--- src/rtl/window_filter.sv ---
// 3x3 window filter: bypass, Sobel magnitude, Gaussian blur and Sobel
// threshold over a stream of 3-row columns from an upstream line buffer.
// Fixed 5-cycle latency; sync signals are delayed to match.
module window_filter #(
   parameter int COLORDEPTH = 8
) (
   input  logic                  clk,
   input  logic                  rst,
   input  logic [COLORDEPTH-1:0] col_i [2:0],
   input  logic                  dv_i,
   input  logic                  hs_i,
   input  logic                  vs_i,
   input  logic [1:0]            mode_i,
   input  logic [COLORDEPTH-1:0] thr_i,
   output logic [COLORDEPTH-1:0] data_o,
   output logic                  dv_o,
   output logic                  hs_o,
   output logic                  vs_o
);

   localparam int D = COLORDEPTH;

   typedef enum logic [1:0] {
      MODE_BYPASS = 2'd0,
      MODE_SOBEL  = 2'd1,
      MODE_GAUSS  = 2'd2,
      MODE_THRESH = 2'd3
   } mode_t;

   // window columns: w0 newest (right), w1 centre, w2 oldest (left)
   logic [D-1:0]        r_w0 [2:0];
   logic [D-1:0]        r_w1 [2:0];
   logic [D-1:0]        r_w2 [2:0];

   // partial-sum stage
   logic signed [D+2:0] r_gx;
   logic signed [D+2:0] r_gy;
   logic [D+3:0]        r_gsum;
   logic [D-1:0]        r_mid1;

   // abs/normalise stage
   logic [D+3:0]        r_mag;
   logic [D-1:0]        r_gauss;
   logic [D-1:0]        r_mid2;

   // select/saturate stage
   logic [D-1:0]        r_data;

   // sync delay lines and frame-latched controls
   logic [4:0]          r_dv_d;
   logic [4:0]          r_hs_d;
   logic [4:0]          r_vs_d;
   logic                r_vs_prev;
   mode_t               r_mode;
   logic [D-1:0]        r_thr;

   // weighted 1-2-1 sums: column sums (for Gx / Gaussian) and row sums (for Gy)
   logic [D+1:0]        w_cs0, w_cs1, w_cs2;
   logic [D+1:0]        w_rs_bot, w_rs_top;
   logic signed [D+2:0] w_gx, w_gy;
   logic [D+3:0]        w_gsum;
   logic [D+2:0]        w_ax, w_ay;
   logic [D-1:0]        w_sat;
   logic [D-1:0]        w_sel;

   assign w_cs0    = (D+2)'(r_w0[2]) + ((D+2)'(r_w0[1]) << 1) + (D+2)'(r_w0[0]);
   assign w_cs1    = (D+2)'(r_w1[2]) + ((D+2)'(r_w1[1]) << 1) + (D+2)'(r_w1[0]);
   assign w_cs2    = (D+2)'(r_w2[2]) + ((D+2)'(r_w2[1]) << 1) + (D+2)'(r_w2[0]);
   assign w_rs_bot = (D+2)'(r_w2[0]) + ((D+2)'(r_w1[0]) << 1) + (D+2)'(r_w0[0]);
   assign w_rs_top = (D+2)'(r_w2[2]) + ((D+2)'(r_w1[2]) << 1) + (D+2)'(r_w0[2]);
   assign w_gx     = $signed({1'b0, w_cs0}) - $signed({1'b0, w_cs2});
   assign w_gy     = $signed({1'b0, w_rs_bot}) - $signed({1'b0, w_rs_top});
   assign w_gsum   = (D+4)'(w_cs2) + ((D+4)'(w_cs1) << 1) + (D+4)'(w_cs0);

   assign w_ax     = r_gx[D+2] ? unsigned'(-r_gx) : unsigned'(r_gx);
   assign w_ay     = r_gy[D+2] ? unsigned'(-r_gy) : unsigned'(r_gy);

   assign w_sat    = (|r_mag[D+3:D]) ? '1 : r_mag[D-1:0];

   // mode multiplexer applied in the final stage with frame-latched controls
   always_comb begin
      w_sel = '0;
      case (r_mode)
         MODE_BYPASS: w_sel = r_mid2;
         MODE_SOBEL:  w_sel = w_sat;
         MODE_GAUSS:  w_sel = r_gauss;
         MODE_THRESH: w_sel = (w_sat >= r_thr) ? '1 : '0;
         default:     w_sel = '0;
      endcase
   end

   // shift the 3-column window; invalid input columns become zero padding
   always_ff @(posedge clk or posedge rst) begin
      if (rst) begin
         r_w0 <= '{default: '0};
         r_w1 <= '{default: '0};
         r_w2 <= '{default: '0};
      end else begin
         for (int unsigned i = 0; i < 3; i++) begin
            r_w0[i] <= dv_i ? col_i[i] : '0;
         end
         r_w1 <= r_w0;
         r_w2 <= r_w1;
      end
   end

   // three-stage arithmetic pipeline behind the window
   always_ff @(posedge clk or posedge rst) begin
      if (rst) begin
         r_gx    <= '0;
         r_gy    <= '0;
         r_gsum  <= '0;
         r_mid1  <= '0;
         r_mag   <= '0;
         r_gauss <= '0;
         r_mid2  <= '0;
         r_data  <= '0;
      end else begin
         r_gx    <= w_gx;
         r_gy    <= w_gy;
         r_gsum  <= w_gsum;
         r_mid1  <= r_w1[1];
         r_mag   <= (D+4)'(w_ax) + (D+4)'(w_ay);
         r_gauss <= r_gsum[D+3:4];
         r_mid2  <= r_mid1;
         r_data  <= r_dv_d[3] ? w_sel : '0;
      end
   end

   // delay sync signals to line up with data_o
   always_ff @(posedge clk or posedge rst) begin
      if (rst) begin
         r_dv_d <= '0;
         r_hs_d <= '0;
         r_vs_d <= '0;
      end else begin
         r_dv_d <= {r_dv_d[3:0], dv_i};
         r_hs_d <= {r_hs_d[3:0], hs_i};
         r_vs_d <= {r_vs_d[3:0], vs_i};
      end
   end

   // latch filter controls only on a vsync rising edge
   always_ff @(posedge clk or posedge rst) begin
      if (rst) begin
         r_vs_prev <= 1'b0;
         r_mode    <= MODE_BYPASS;
         r_thr     <= '0;
      end else begin
         r_vs_prev <= vs_i;
         if (vs_i && !r_vs_prev) begin
            r_mode <= mode_t'(mode_i);
            r_thr  <= thr_i;
         end
      end
   end

   assign data_o = r_data;
   assign dv_o   = r_dv_d[4];
   assign hs_o   = r_hs_d[4];
   assign vs_o   = r_vs_d[4];

endmodule

--- config.mk ---
export PLATFORM = asap7
export DESIGN_NAME = window_filter
export DESIGN_NICKNAME = d
export VERILOG_FILES = /design/src/rtl/window_filter.sv
export SDC_FILE = /design/constraint.sdc
export NUM_CORES = 1
export LEC_CHECK = 0
export BUFFER_PORTS_ARGS = -buffer_cell BUFx2_ASAP7_75t_R
export CAP_MARGIN = 30
export CORE_AREA = 1 1 15.2 22.4
export CORNER = TC
export CTS_CLUSTER_SIZE = 28
export DETAILED_ROUTE_END_ITERATION = 8
export DIE_AREA = 0 0 16.2 23.4
export SYNTH_ARGS = -nofsm -noshare
export SYNTH_HDL_FRONTEND = slang
export SYNTH_SLANG_ARGS = --single-unit
--- constraint.sdc ---
# times in ps, capacitances in fF
create_clock -name clk -period 1920 [get_ports clk]
set_clock_uncertainty 15 [all_clocks]
set_input_delay 192 -clock clk [delete_from_list [all_inputs] [get_ports clk]]
set_output_delay 192 -clock clk [all_outputs]
set_load 2 [all_outputs]
==> results.yml, run 1 <==
sta:
  min_period_ps: 807
  fmax_mhz: 1240
  setup_ws_ps: 1113
  slew_violations: 0
  setup_viol: 0
  hold_violations: 0
  finalCritPeriodShare_pct: 42.0
  worstMarginPinSlew_ps: 251
  tns_ps: 0
  timing.hold.ws_ps: 26.6
  max_slew_margin_pct: 21.6
  grt_setup_unrepaired: "no"
global_routing:
  global_route.usage.m4_pct: 1.97
  grt_max_degree: 88
  m2_usage_pct: 12.7
  grt-ovfl-total: 0
  grt_pass1_wl_mm: 3.37
  first_global_vias: 6958
  busiest_layer: "M3"
  track_usage_pct: 7.05
  grt_util_m3_pct: 16.9
min_path:
  min_path_type: "reg2reg"
worst_setup_path:
  reg2reg_from: "r_w0[1]"
  r2r_setup_slack_ps: 1113
  r2r_cells: 15
  cp.arrival_ps: 870
  critPathMaxFanout: 7
  path_class: "reg2reg"
  startpoint_type: "register"
  reg2reg_to: "r_gsum[10]"
  end_kind: "register"
  startpoint: "r_w0[1]"
  cp-endpoint: "r_gsum[10]"
  critPathRequiredTime_ps: 1982
pwr:
  swShare_pct: 37.1
  switching_power_uw: 167
  seqPwrFrac_pct: 28.7
  vdd_drop_max_mv: 0.781
  cellLeakagePower_nw: 85.3
  p_int_uw: 284
  power_uw: 451
  p_clk_share_pct: 18.3
  power.density_mw_per_mm2: 2970
  pwr-share-comb_pct: 53.0
clock_network:
  cts.path.max_buffers: 2
  clk_pin_slew_ps: 16
  root_buffer: "BUFx4"
  cts_resized: 0
  cts_sinks: 161
  cts_hold_buf: 0
  cts_max_level: 4
  cts_tree: "done"
  cts_setup_buffers: 0
  cts_made_buffers: 17
  insertion_delay_ps: 88
route:
  wl_per_cell_um: 1.69
  vias: 7058
  wl_mm: 2.06
  routed_via_density: 5.79
  drt-pass1-iter-count: 3
  drc: 0
  dr.first_iter.drc_count: 153
  antenna_left: 0
layout:
  drive_above_1_share_pct: 28.8
  final_nets: 1169
  final_cells: 1219
  final_area_um2: 152
  area_growth_syn_to_layout_pct: 14.3
  antennaDiodeCount: 0
  fin_util_pct: 50.9
flow_run:
  drv_cap: 0
synth:
  ys_warn_count: 1
  seq_area_frac_synth_pct: 46.0
  synthArstFlopShare_pct: 100
  ys.flop_type: "DFFASRHQNx1"
  synth.area.top_cells: "DFFASRHQNx1 46%, FAx1 12%, XNOR2x2 8.1%"
  syn_area_um2: 133
  yosysTopAreaCell: "DFFASRHQNx1"
  synthCells: 837
  synthMostInstantiatedCell: "INVx1"
  synth-seq-cells: 161
  synth_common_cells: "201 x INVx1, 161 x DFFASRHQNx1, 80 x FAx1"
  synth_area_per_cell_um2: 0.158
  synthDistinctLibCells: 35
  synth_top_area_share_pct: 46.0
floorplan:
  io_pins: 50
  core_area_um2: 298
  die_y_um: 23.4
  die_w_um: 16.2
  rows: 78
  initial_utilization_pct: 44.5
  dieArea_um2: 379
placement:
  dpl_cell_area_um2: 147
  place.gp.congestion: 0.538
  pre_cts_slack_ps: 1112
  hpwlAfterDp_mm: 1.71
  dpl.cell_count: 1187
  io_buffer_count: 49
outcome:
  status: "finished, final reports clean"
## registers in the layout, indices dropped and copies added (netlist names)
register and cells:
data_o 8, r_gx 10, r_mag 11, r_gauss 8
r_hs_d 5, r_thr 8, r_gy 11, r_mode 2
r_w2 24, r_dv_d 5, r_vs_d 5, r_gsum 8
r_mid2 8, r_w0 24, r_w1 24
## how the worst min path moves through the flow
stage,end,slack (ps),startpoint,cells after the start
6_report,r_gauss[5],27,r_gsum[9],1
5_1_grt,r_gauss[5],26,r_gsum[9],1
4_1_cts,r_gauss[5],27,r_gsum[9],1
3_5_place_dp,r_gauss[5],32,r_gsum[9],1
3_3_place_gp,r_gauss[5],32,r_gsum[9],1
2_1_floorplan,r_dv_d[1],32,r_dv_d[0],1
## critical path: stages (launching register included)
cell,delay (ps)
DFFASRHQNx1,78
FAx1,168
NAND2x1,49
FAx1,34
INVx1,19
MAJx2,28
MAJx2,25
XNOR2x2,42
FAx1,92
XOR2x2,59
AND4x1,43
NAND2x1,12
AO32x1,33
NAND2x1,23
OA31x2,39
XNOR2x2,36
## placed cells by master (no fill, tap or decap), types with 2 or more instances in the layout
cell         count
AND4x1           5
AO31x2           4
OR4x1            2
OA21x2          22
AO22x1           3
OR2x2           10
XOR2x2          24
OA211x2         11
AO21x1          19
FAx1            80
OAI21x1          7
MAJx2           38
NOR2x1          20
AO222x2          2
OA22x2           3
AOI21x1          3
INVx1          200
OR3x1            6
AND2x2          36
TIEHIx1        161
INVx6            2
BUFx2           51
AND3x1          12
BUFx8            2
NAND2x1         55
AO32x1          10
AO221x1          9
OA31x2           3
DFFASRHQNx1    161
XNOR2x2         67
INVx3            3
INVx4            6
AO221x2          2
BUFx10          16
## cell families (layout without fill, tap and decap cells)
kind of cell,after synthesis,after routing,synth area share [%]
adders and majority gates,118,118,16.1
buffers and inverters,217,283,7.54
and+or+nand+nor,147,147,9.83
DFF,161,161,46.0
AOI/OAI and AO/OA,101,101,9.39
other,1,161,0.0330
xor gates and xnor gates,92,92,11.1
## per-layer routing
metal	vias to the layer above	routed length, µm
M1	2658	-
M2	4170	637
M3	199	1260
M4	31	113
M5	0	48
M6	0	0
M7	-	0
## power groups by stage
stage          sequential, mW  combinational, mW  clock [mW]
3_5_place_dp            0.132              0.241           0
3_3_place_gp            0.131              0.239           0
6_report                0.129              0.239      0.0825
2_1_floorplan           0.127              0.224           0
5_1_grt                 0.131              0.252      0.0876
4_1_cts                 0.130              0.241      0.0845
## final cells by class
cell class	count	area, µm²
Timing Repair Buffer	50	3.72
Tap cell	156	4.55
Clock inverter	11	0.991
Clock buffer	21	3.86
Inverter	201	8.84
Sequential cell	161	61.0
Multi-Input combinational cell	458	61.6
Tie cell	161	7.04
Fill cell	1596	146
No activity file was read; power rests on OpenSTA's default activity.
==> run 2, diff against run 1 <==
--- a/config.mk
+++ b/config.mk
@@ -5,6 +5,7 @@
 export SDC_FILE = /design/constraint.sdc
 export NUM_CORES = 1
 export LEC_CHECK = 0
+export ABC_AREA = 1
 export BUFFER_PORTS_ARGS = -buffer_cell BUFx2_ASAP7_75t_R
 export CAP_MARGIN = 30
 export CORE_AREA = 1 1 15.2 22.4
@@ -12,6 +13,7 @@
 export CTS_CLUSTER_SIZE = 28
 export DETAILED_ROUTE_END_ITERATION = 8
 export DIE_AREA = 0 0 16.2 23.4
+export PLACE_DENSITY = 0.65
 export SYNTH_ARGS = -nofsm -noshare
 export SYNTH_HDL_FRONTEND = slang
 export SYNTH_SLANG_ARGS = --single-unit
==> constraint.sdc (replaced) <==
# times in ps, capacitances in fF
create_clock -name clk -period 710 [get_ports clk]
set_clock_uncertainty 15 [all_clocks]
set_input_delay 71 -clock clk [delete_from_list [all_inputs] [get_ports clk]]
set_output_delay 71 -clock clk [all_outputs]
set_load 2 [all_outputs]
==> results.yml, run 2 <==
outcome:
  status: "finished, final reports clean"
worst_setup_path:
  critPathRequiredTime_ps: 761
  crit_top_cell: "FAx1"
  slowest_stage: "FAx1"
  critPathMaxFanout: 3
  worstPathCellList: "FAx1, INVx1, FAx1, FAx1, AO22x1, OAI22x1, FAx1, INVx1, FAx1, OA211x2, AO21x1, XOR2x2"
  cp.arrival_ps: 673
  r2r_setup_slack_ps: 88
  slowest_delay_ps: 103
  end_kind: "register"
  startpoint_type: "register"
  path_class: "reg2reg"
floorplan:
  io_pins: 50
  core_area_um2: 298
  die_y_um: 23.4
  rows: 78
  initial_utilization_pct: 44.7
  die_w_um: 16.2
  dieArea_um2: 379
synth:
  synth.area.top_cells: "DFFASRHQNx1 46%, FAx1 12%, INVx1 7.1%"
  ys.flop_type: "DFFASRHQNx1"
  ys_warn_count: 1
  synth_area_per_cell_um2: 0.151
  synthCells: 881
  synth-seq-cells: 161
  synthArstFlopShare_pct: 100
  yosysTopAreaCell: "DFFASRHQNx1"
  synth_common_cells: "217 x INVx1, 161 x DFFASRHQNx1, 80 x FAx1"
  synthDistinctLibCells: 38
  synthMostInstantiatedCell: "INVx1"
  seq_area_frac_synth_pct: 45.9
  synth_top_area_share_pct: 45.9
  syn_area_um2: 133
global_routing:
  grt_max_degree: 95
  track_usage_pct: 7.12
  grt_pass1_wl_mm: 3.46
  grt-ovfl-total: 0
  first_global_vias: 7443
layout:
  fin_util_pct: 52.7
  drive_above_1_share_pct: 26.6
  area_growth_syn_to_layout_pct: 18.0
  mostFrequentLayoutCell: "INVx1"
  antennaDiodeCount: 0
  reg_top3: "r_w0: 24 flops, r_w1: 24 flops, r_w2: 24 flops"
  final_nets: 1282
  nFillCells: 1612
  final_cell_mix: "216 x INVx1, 161 x DFFASRHQNx1, 161 x TIEHIx1"
placement:
  hpwlAfterDp_mm: 1.71
  pre_cts_slack_ps: 6.13
  io_buffer_count: 49
  place.gp.congestion: 0.550
route:
  drt-pass1-iter-count: 4
  wl_per_cell_um: 1.53
  drc: 0
  dr.first_iter.drc_count: 130
  antenna_left: 0
  routed_via_density: 5.56
  wl_mm: 2.03
  vias: 7401
pwr:
  power_mw: 1.21
  power.density_mw_per_mm2: 7730
  cellLeakagePower_nw: 90.0
  vdd_drop_max_mv: 2.71
clock_network:
  cts_tree: "done"
  cts.path.max_buffers: 2
  clk_pin_slew_ps: 17
  insertion_delay_ps: 86
  cts_max_level: 4
  cts_sinks: 161
  cts_made_buffers: 17
  root_buffer: "BUFx4"
min_path:
  min_path_type: "in2reg"
sta:
  min_period_ps: 622
  max_slew_margin_pct: 18.5
  setup_viol: 0
  setup_ws_ps: 88.2
  fmax_mhz: 1610
  hold_violations: 0
  finalCritPeriodShare_pct: 87.6
  worstMarginPinSlew_ps: 261
  grt_setup_unrepaired: "no"
  tns_ps: 0
  slew_violations: 0
flow_run:
  drv_cap: 0
-- run 2: power breakdown --
part	switching (mW)	leakage (nW)	total, mW	internal [mW]
logic	0.329	56.1	0.647	0.317
clock network	0.105	6.69	0.221	0.116
registers	0.0405	27.2	0.346	0.306
total	0.474	90.0	1.21	0.740
-- run 2: final cells by class --
class / instances / area (µm²) / area share [%]
inverters: 219 / 9.65 / 6.15
tie cells: 161 / 7.04 / 4.48
flip-flops and latches: 161 / 61.0 / 38.9
multi-input cells: 485 / 61.1 / 38.9
well taps: 156 / 4.55 / 2.90
clock buffers: 21 / 3.79 / 2.41
clock inverters: 11 / 1.20 / 0.761
repair buffers: 118 / 8.72 / 5.55
-- run 2: critical path: cells and delay by family (launching register included) --
kind	cells	cell delay, ps
xor+xnor	1	37
compound gates	4	135
fa+ha+maj	5	287
flops	1	81
buf+inv	2	45
-- run 2: metrics by stage --
stage	instances	cell area, µm²	hold WS [ps]
after floorplan	1041	140	31.6
after global placement	1232	147	31.7
after detailed placement	1232	147	32.0
after CTS	1328	157	3.05
after global routing	1332	157	0.693
final	1332	157	7.47
-- run 2: final timing paths --
check                               start        end  cells after the start
worst max-delay path              r_w1[1]    r_gy[8]                     12
worst min-delay path                 vs_i  r_vs_d[0]                      3
worst max register to register    r_w1[1]    r_gy[8]                     12
worst min register to register  r_hs_d[2]  r_hs_d[3]                      1
max in group asynchronous             rst   r_w1[17]                      4
min in group asynchronous             rst  r_hs_d[4]                      3
-- run 2: cells by family after synthesis --
kind of cell / after synthesis / share of synthesized area [%]
fa+ha+maj: 83 / 12.6
other cells: 1 / 0.0329
xor+xnor: 80 / 9.69
simple gates: 183 / 12.3
compound gates: 139 / 11.3
buf+inv: 234 / 8.22
flops: 161 / 45.9
-- run 2: timing repair --
item,CTS,global route
resized for setup,0,0
setup buffers,0,3
hold buffers,64,1
hold endpoints to repair,37,1
endpoints found under the setup margin,0,1
-- run 2: routing by layer --
metal | GRT usage, % | up-vias | routed length, µm
M7 | 0 | - | 0
M6 | 0 | 0 | 0
M5 | 2.59 | 0 | 58
M4 | 1.57 | 33 | 94
M3 | 17.3 | 184 | 1260
M2 | 12.8 | 4315 | 618
M1 | - | 2869 | -
==> run 3, diff against run 2 <==
--- a/config.mk
+++ b/config.mk
@@ -6,14 +6,15 @@
 export NUM_CORES = 1
 export LEC_CHECK = 0
 export ABC_AREA = 1
+export ABC_CLOCK_PERIOD_IN_PS = 710
 export BUFFER_PORTS_ARGS = -buffer_cell BUFx2_ASAP7_75t_R
 export CAP_MARGIN = 30
-export CORE_AREA = 1 1 15.2 22.4
+export CORE_AREA = 1 1 18.3 18.5
 export CORNER = TC
 export CTS_CLUSTER_SIZE = 28
 export DETAILED_ROUTE_END_ITERATION = 8
-export DIE_AREA = 0 0 16.2 23.4
-export PLACE_DENSITY = 0.65
+export DIE_AREA = 0 0 19.3 19.5
+export PLACE_DENSITY = 0.66
 export SYNTH_ARGS = -nofsm -noshare
 export SYNTH_HDL_FRONTEND = slang
 export SYNTH_SLANG_ARGS = --single-unit
==> results.yml, run 3 (synthesis results as in run 2) <==
placement:
  io_buffer_count: 49
  dpl_cell_area_um2: 146
  dpl.cell_count: 1204
  hpwlAfterDp_mm: 1.61
  place.gp.congestion: 0.563
clock_network:
  root_buffer: "BUFx4"
  cts.path.max_buffers: 2
  cts_sinks: 161
  cts_tree: "done"
  insertion_delay_ps: 88
  clk_pin_slew_ps: 16
  cts_made_buffers: 17
  cts_max_level: 4
  cts_resized: 0
floorplan:
  die_y_um: 19.5
  die_w_um: 19.3
  initial_utilization_pct: 44.7
  rows: 64
  dieArea_um2: 376
  core_area_um2: 298
  io_pins: 50
sta:
  hold_violations: 0
  max_slew_margin_pct: 26.3
  finalCritPeriodShare_pct: 87.4
  min_period_ps: 621
  tns_ps: 0
  slew_violations: 0
  grt_setup_unrepaired: "no"
  fmax_mhz: 1610
  worstMarginPinSlew_ps: 236
  setup_viol: 0
worst_setup_path:
  crit_family: "adder cells"
  startpoint_type: "register"
  crit_top_cell: "FAx1"
  r2r_cells: 12
  cp.arrival_ps: 672
  path_depth: 12
  worstPathCellList: "FAx1, INVx1, FAx1, FAx1, AO22x1, OAI22x1, FAx1, INVx1, FAx1, OA211x2, AO21x1, XOR2x2"
  critPathRequiredTime_ps: 762
  reg2reg_from: "r_w1[1]"
  critPathBufInv: 2
  path_class: "reg2reg"
  r2r_setup_slack_ps: 89
  end_kind: "register"
  critPathMaxFanout: 3
  reg2reg_to: "r_gy[8]"
  slowest_stage: "FAx1"
  cp-endpoint: "r_gy[8]"
  startpoint: "r_w1[1]"
  slowest_delay_ps: 104
layout:
  final_cells: 1307
  final_nets: 1285
  antennaDiodeCount: 0
  final_cell_mix: "216 x INVx1, 161 x DFFASRHQNx1, 161 x TIEHIx1"
  mostFrequentLayoutCell: "INVx1"
  area_growth_syn_to_layout_pct: 17.5
  reg_top3: "r_w0: 24 flops, r_w1: 24 flops, r_w2: 24 flops"
  final_area_um2: 156
  drive_above_1_share_pct: 26.8
route:
  wl_m3_mm: 1.04
  routed_via_density: 5.69
  wirelength_m2_um: 739
  dr.first_iter.drc_count: 189
  wl_m4_um: 143
  vias: 7436
  drt-pass1-iter-count: 3
  wl_mm: 1.96
  antenna_left: 0
  wl_per_cell_um: 1.50
  drc: 0
flow_run:
  drv_cap: 0
pwr:
  power.density_mw_per_mm2: 7780
  cellLeakagePower_nw: 90.4
  vdd_drop_max_mv: 2.58
global_routing:
  grt_pass1_wl_mm: 3.33
  track_usage_pct: 6.96
  grt-ovfl-total: 0
  grt_max_degree: 94
  first_global_vias: 7250
outcome:
  status: "finished, final reports clean"
min_path:
  min_path_type: "in2reg"
[run 3: worst min path at each step]
stage / endpoint / slack, ps / from / cells after the start
after floorplan: r_dv_d[1] / 32 / r_dv_d[0] / 1
final: r_thr[1] / 8 / thr_i[1] / 3
after global placement: r_hs_d[2] / 32 / r_hs_d[1] / 1
after global routing: r_thr[4] / 0.3 / thr_i[4] / 3
after detailed placement: r_gauss[6] / 32 / r_gsum[10] / 1
after CTS: r_w0[2] / 0.03 / col_i[2] / 3
[run 3: metal layers]
metal	global-route usage (%)	up-vias	part of all wire [%]
M7	0	-	0
M6	0	0	0
M5	1.93	0	1.8
M4	2.38	29	7.3
M3	14.5	240	53
M2	15.3	4296	38
M1	-	2871	-
[run 3: cell type report]
class                      count  area, µm²
sequential                   161       61.0
clock inverter                10      0.962
tie                          161       7.04
timing repair buffer         121       8.94
tap                          128       3.73
multi-input combinational    485       61.1
fill                        1548        141
clock buffer                  22       3.94
inverter                     219       9.65
[run 3: worst reg2reg max path, stage by stage, from the launching register on]
cell and delay (ps):
DFFASRHQNx1 81, FAx1 65, INVx1 19, FAx1 68, FAx1 105, AO22x1 49
OAI22x1 19, FAx1 25, INVx1 26, FAx1 27, OA211x2 39, AO21x1 28
XOR2x2 35
[run 3: repair_timing]
item,in CTS,in global routing
endpoints found under the hold margin,51,8
setup buffers,0,3
hold buffers,60,8
setup endpoints to repair,0,3
[run 3: stage by stage]
step	setup WS, ps	utilization [%]	power (mW)	hold slack (ps)
finish	89.1	52.5	1.22	7.88
global route	52.5	52.5	1.27	0.305
CTS	7.26	52.2	1.23	0.0314
detailed placement	5.74	49.1	0.997	32.1
global placement	13.8	49.1	0.990	31.7
floorplan	60.1	-	0.942	31.6
[run 3: report_power, final]
part | internal [mW] | total (mW) | switching (mW)
Clock | 0.120 | 0.225 | 0.105
Combinational | 0.318 | 0.646 | 0.328
Sequential | 0.306 | 0.347 | 0.0411
Total | 0.743 | 1.22 | 0.474
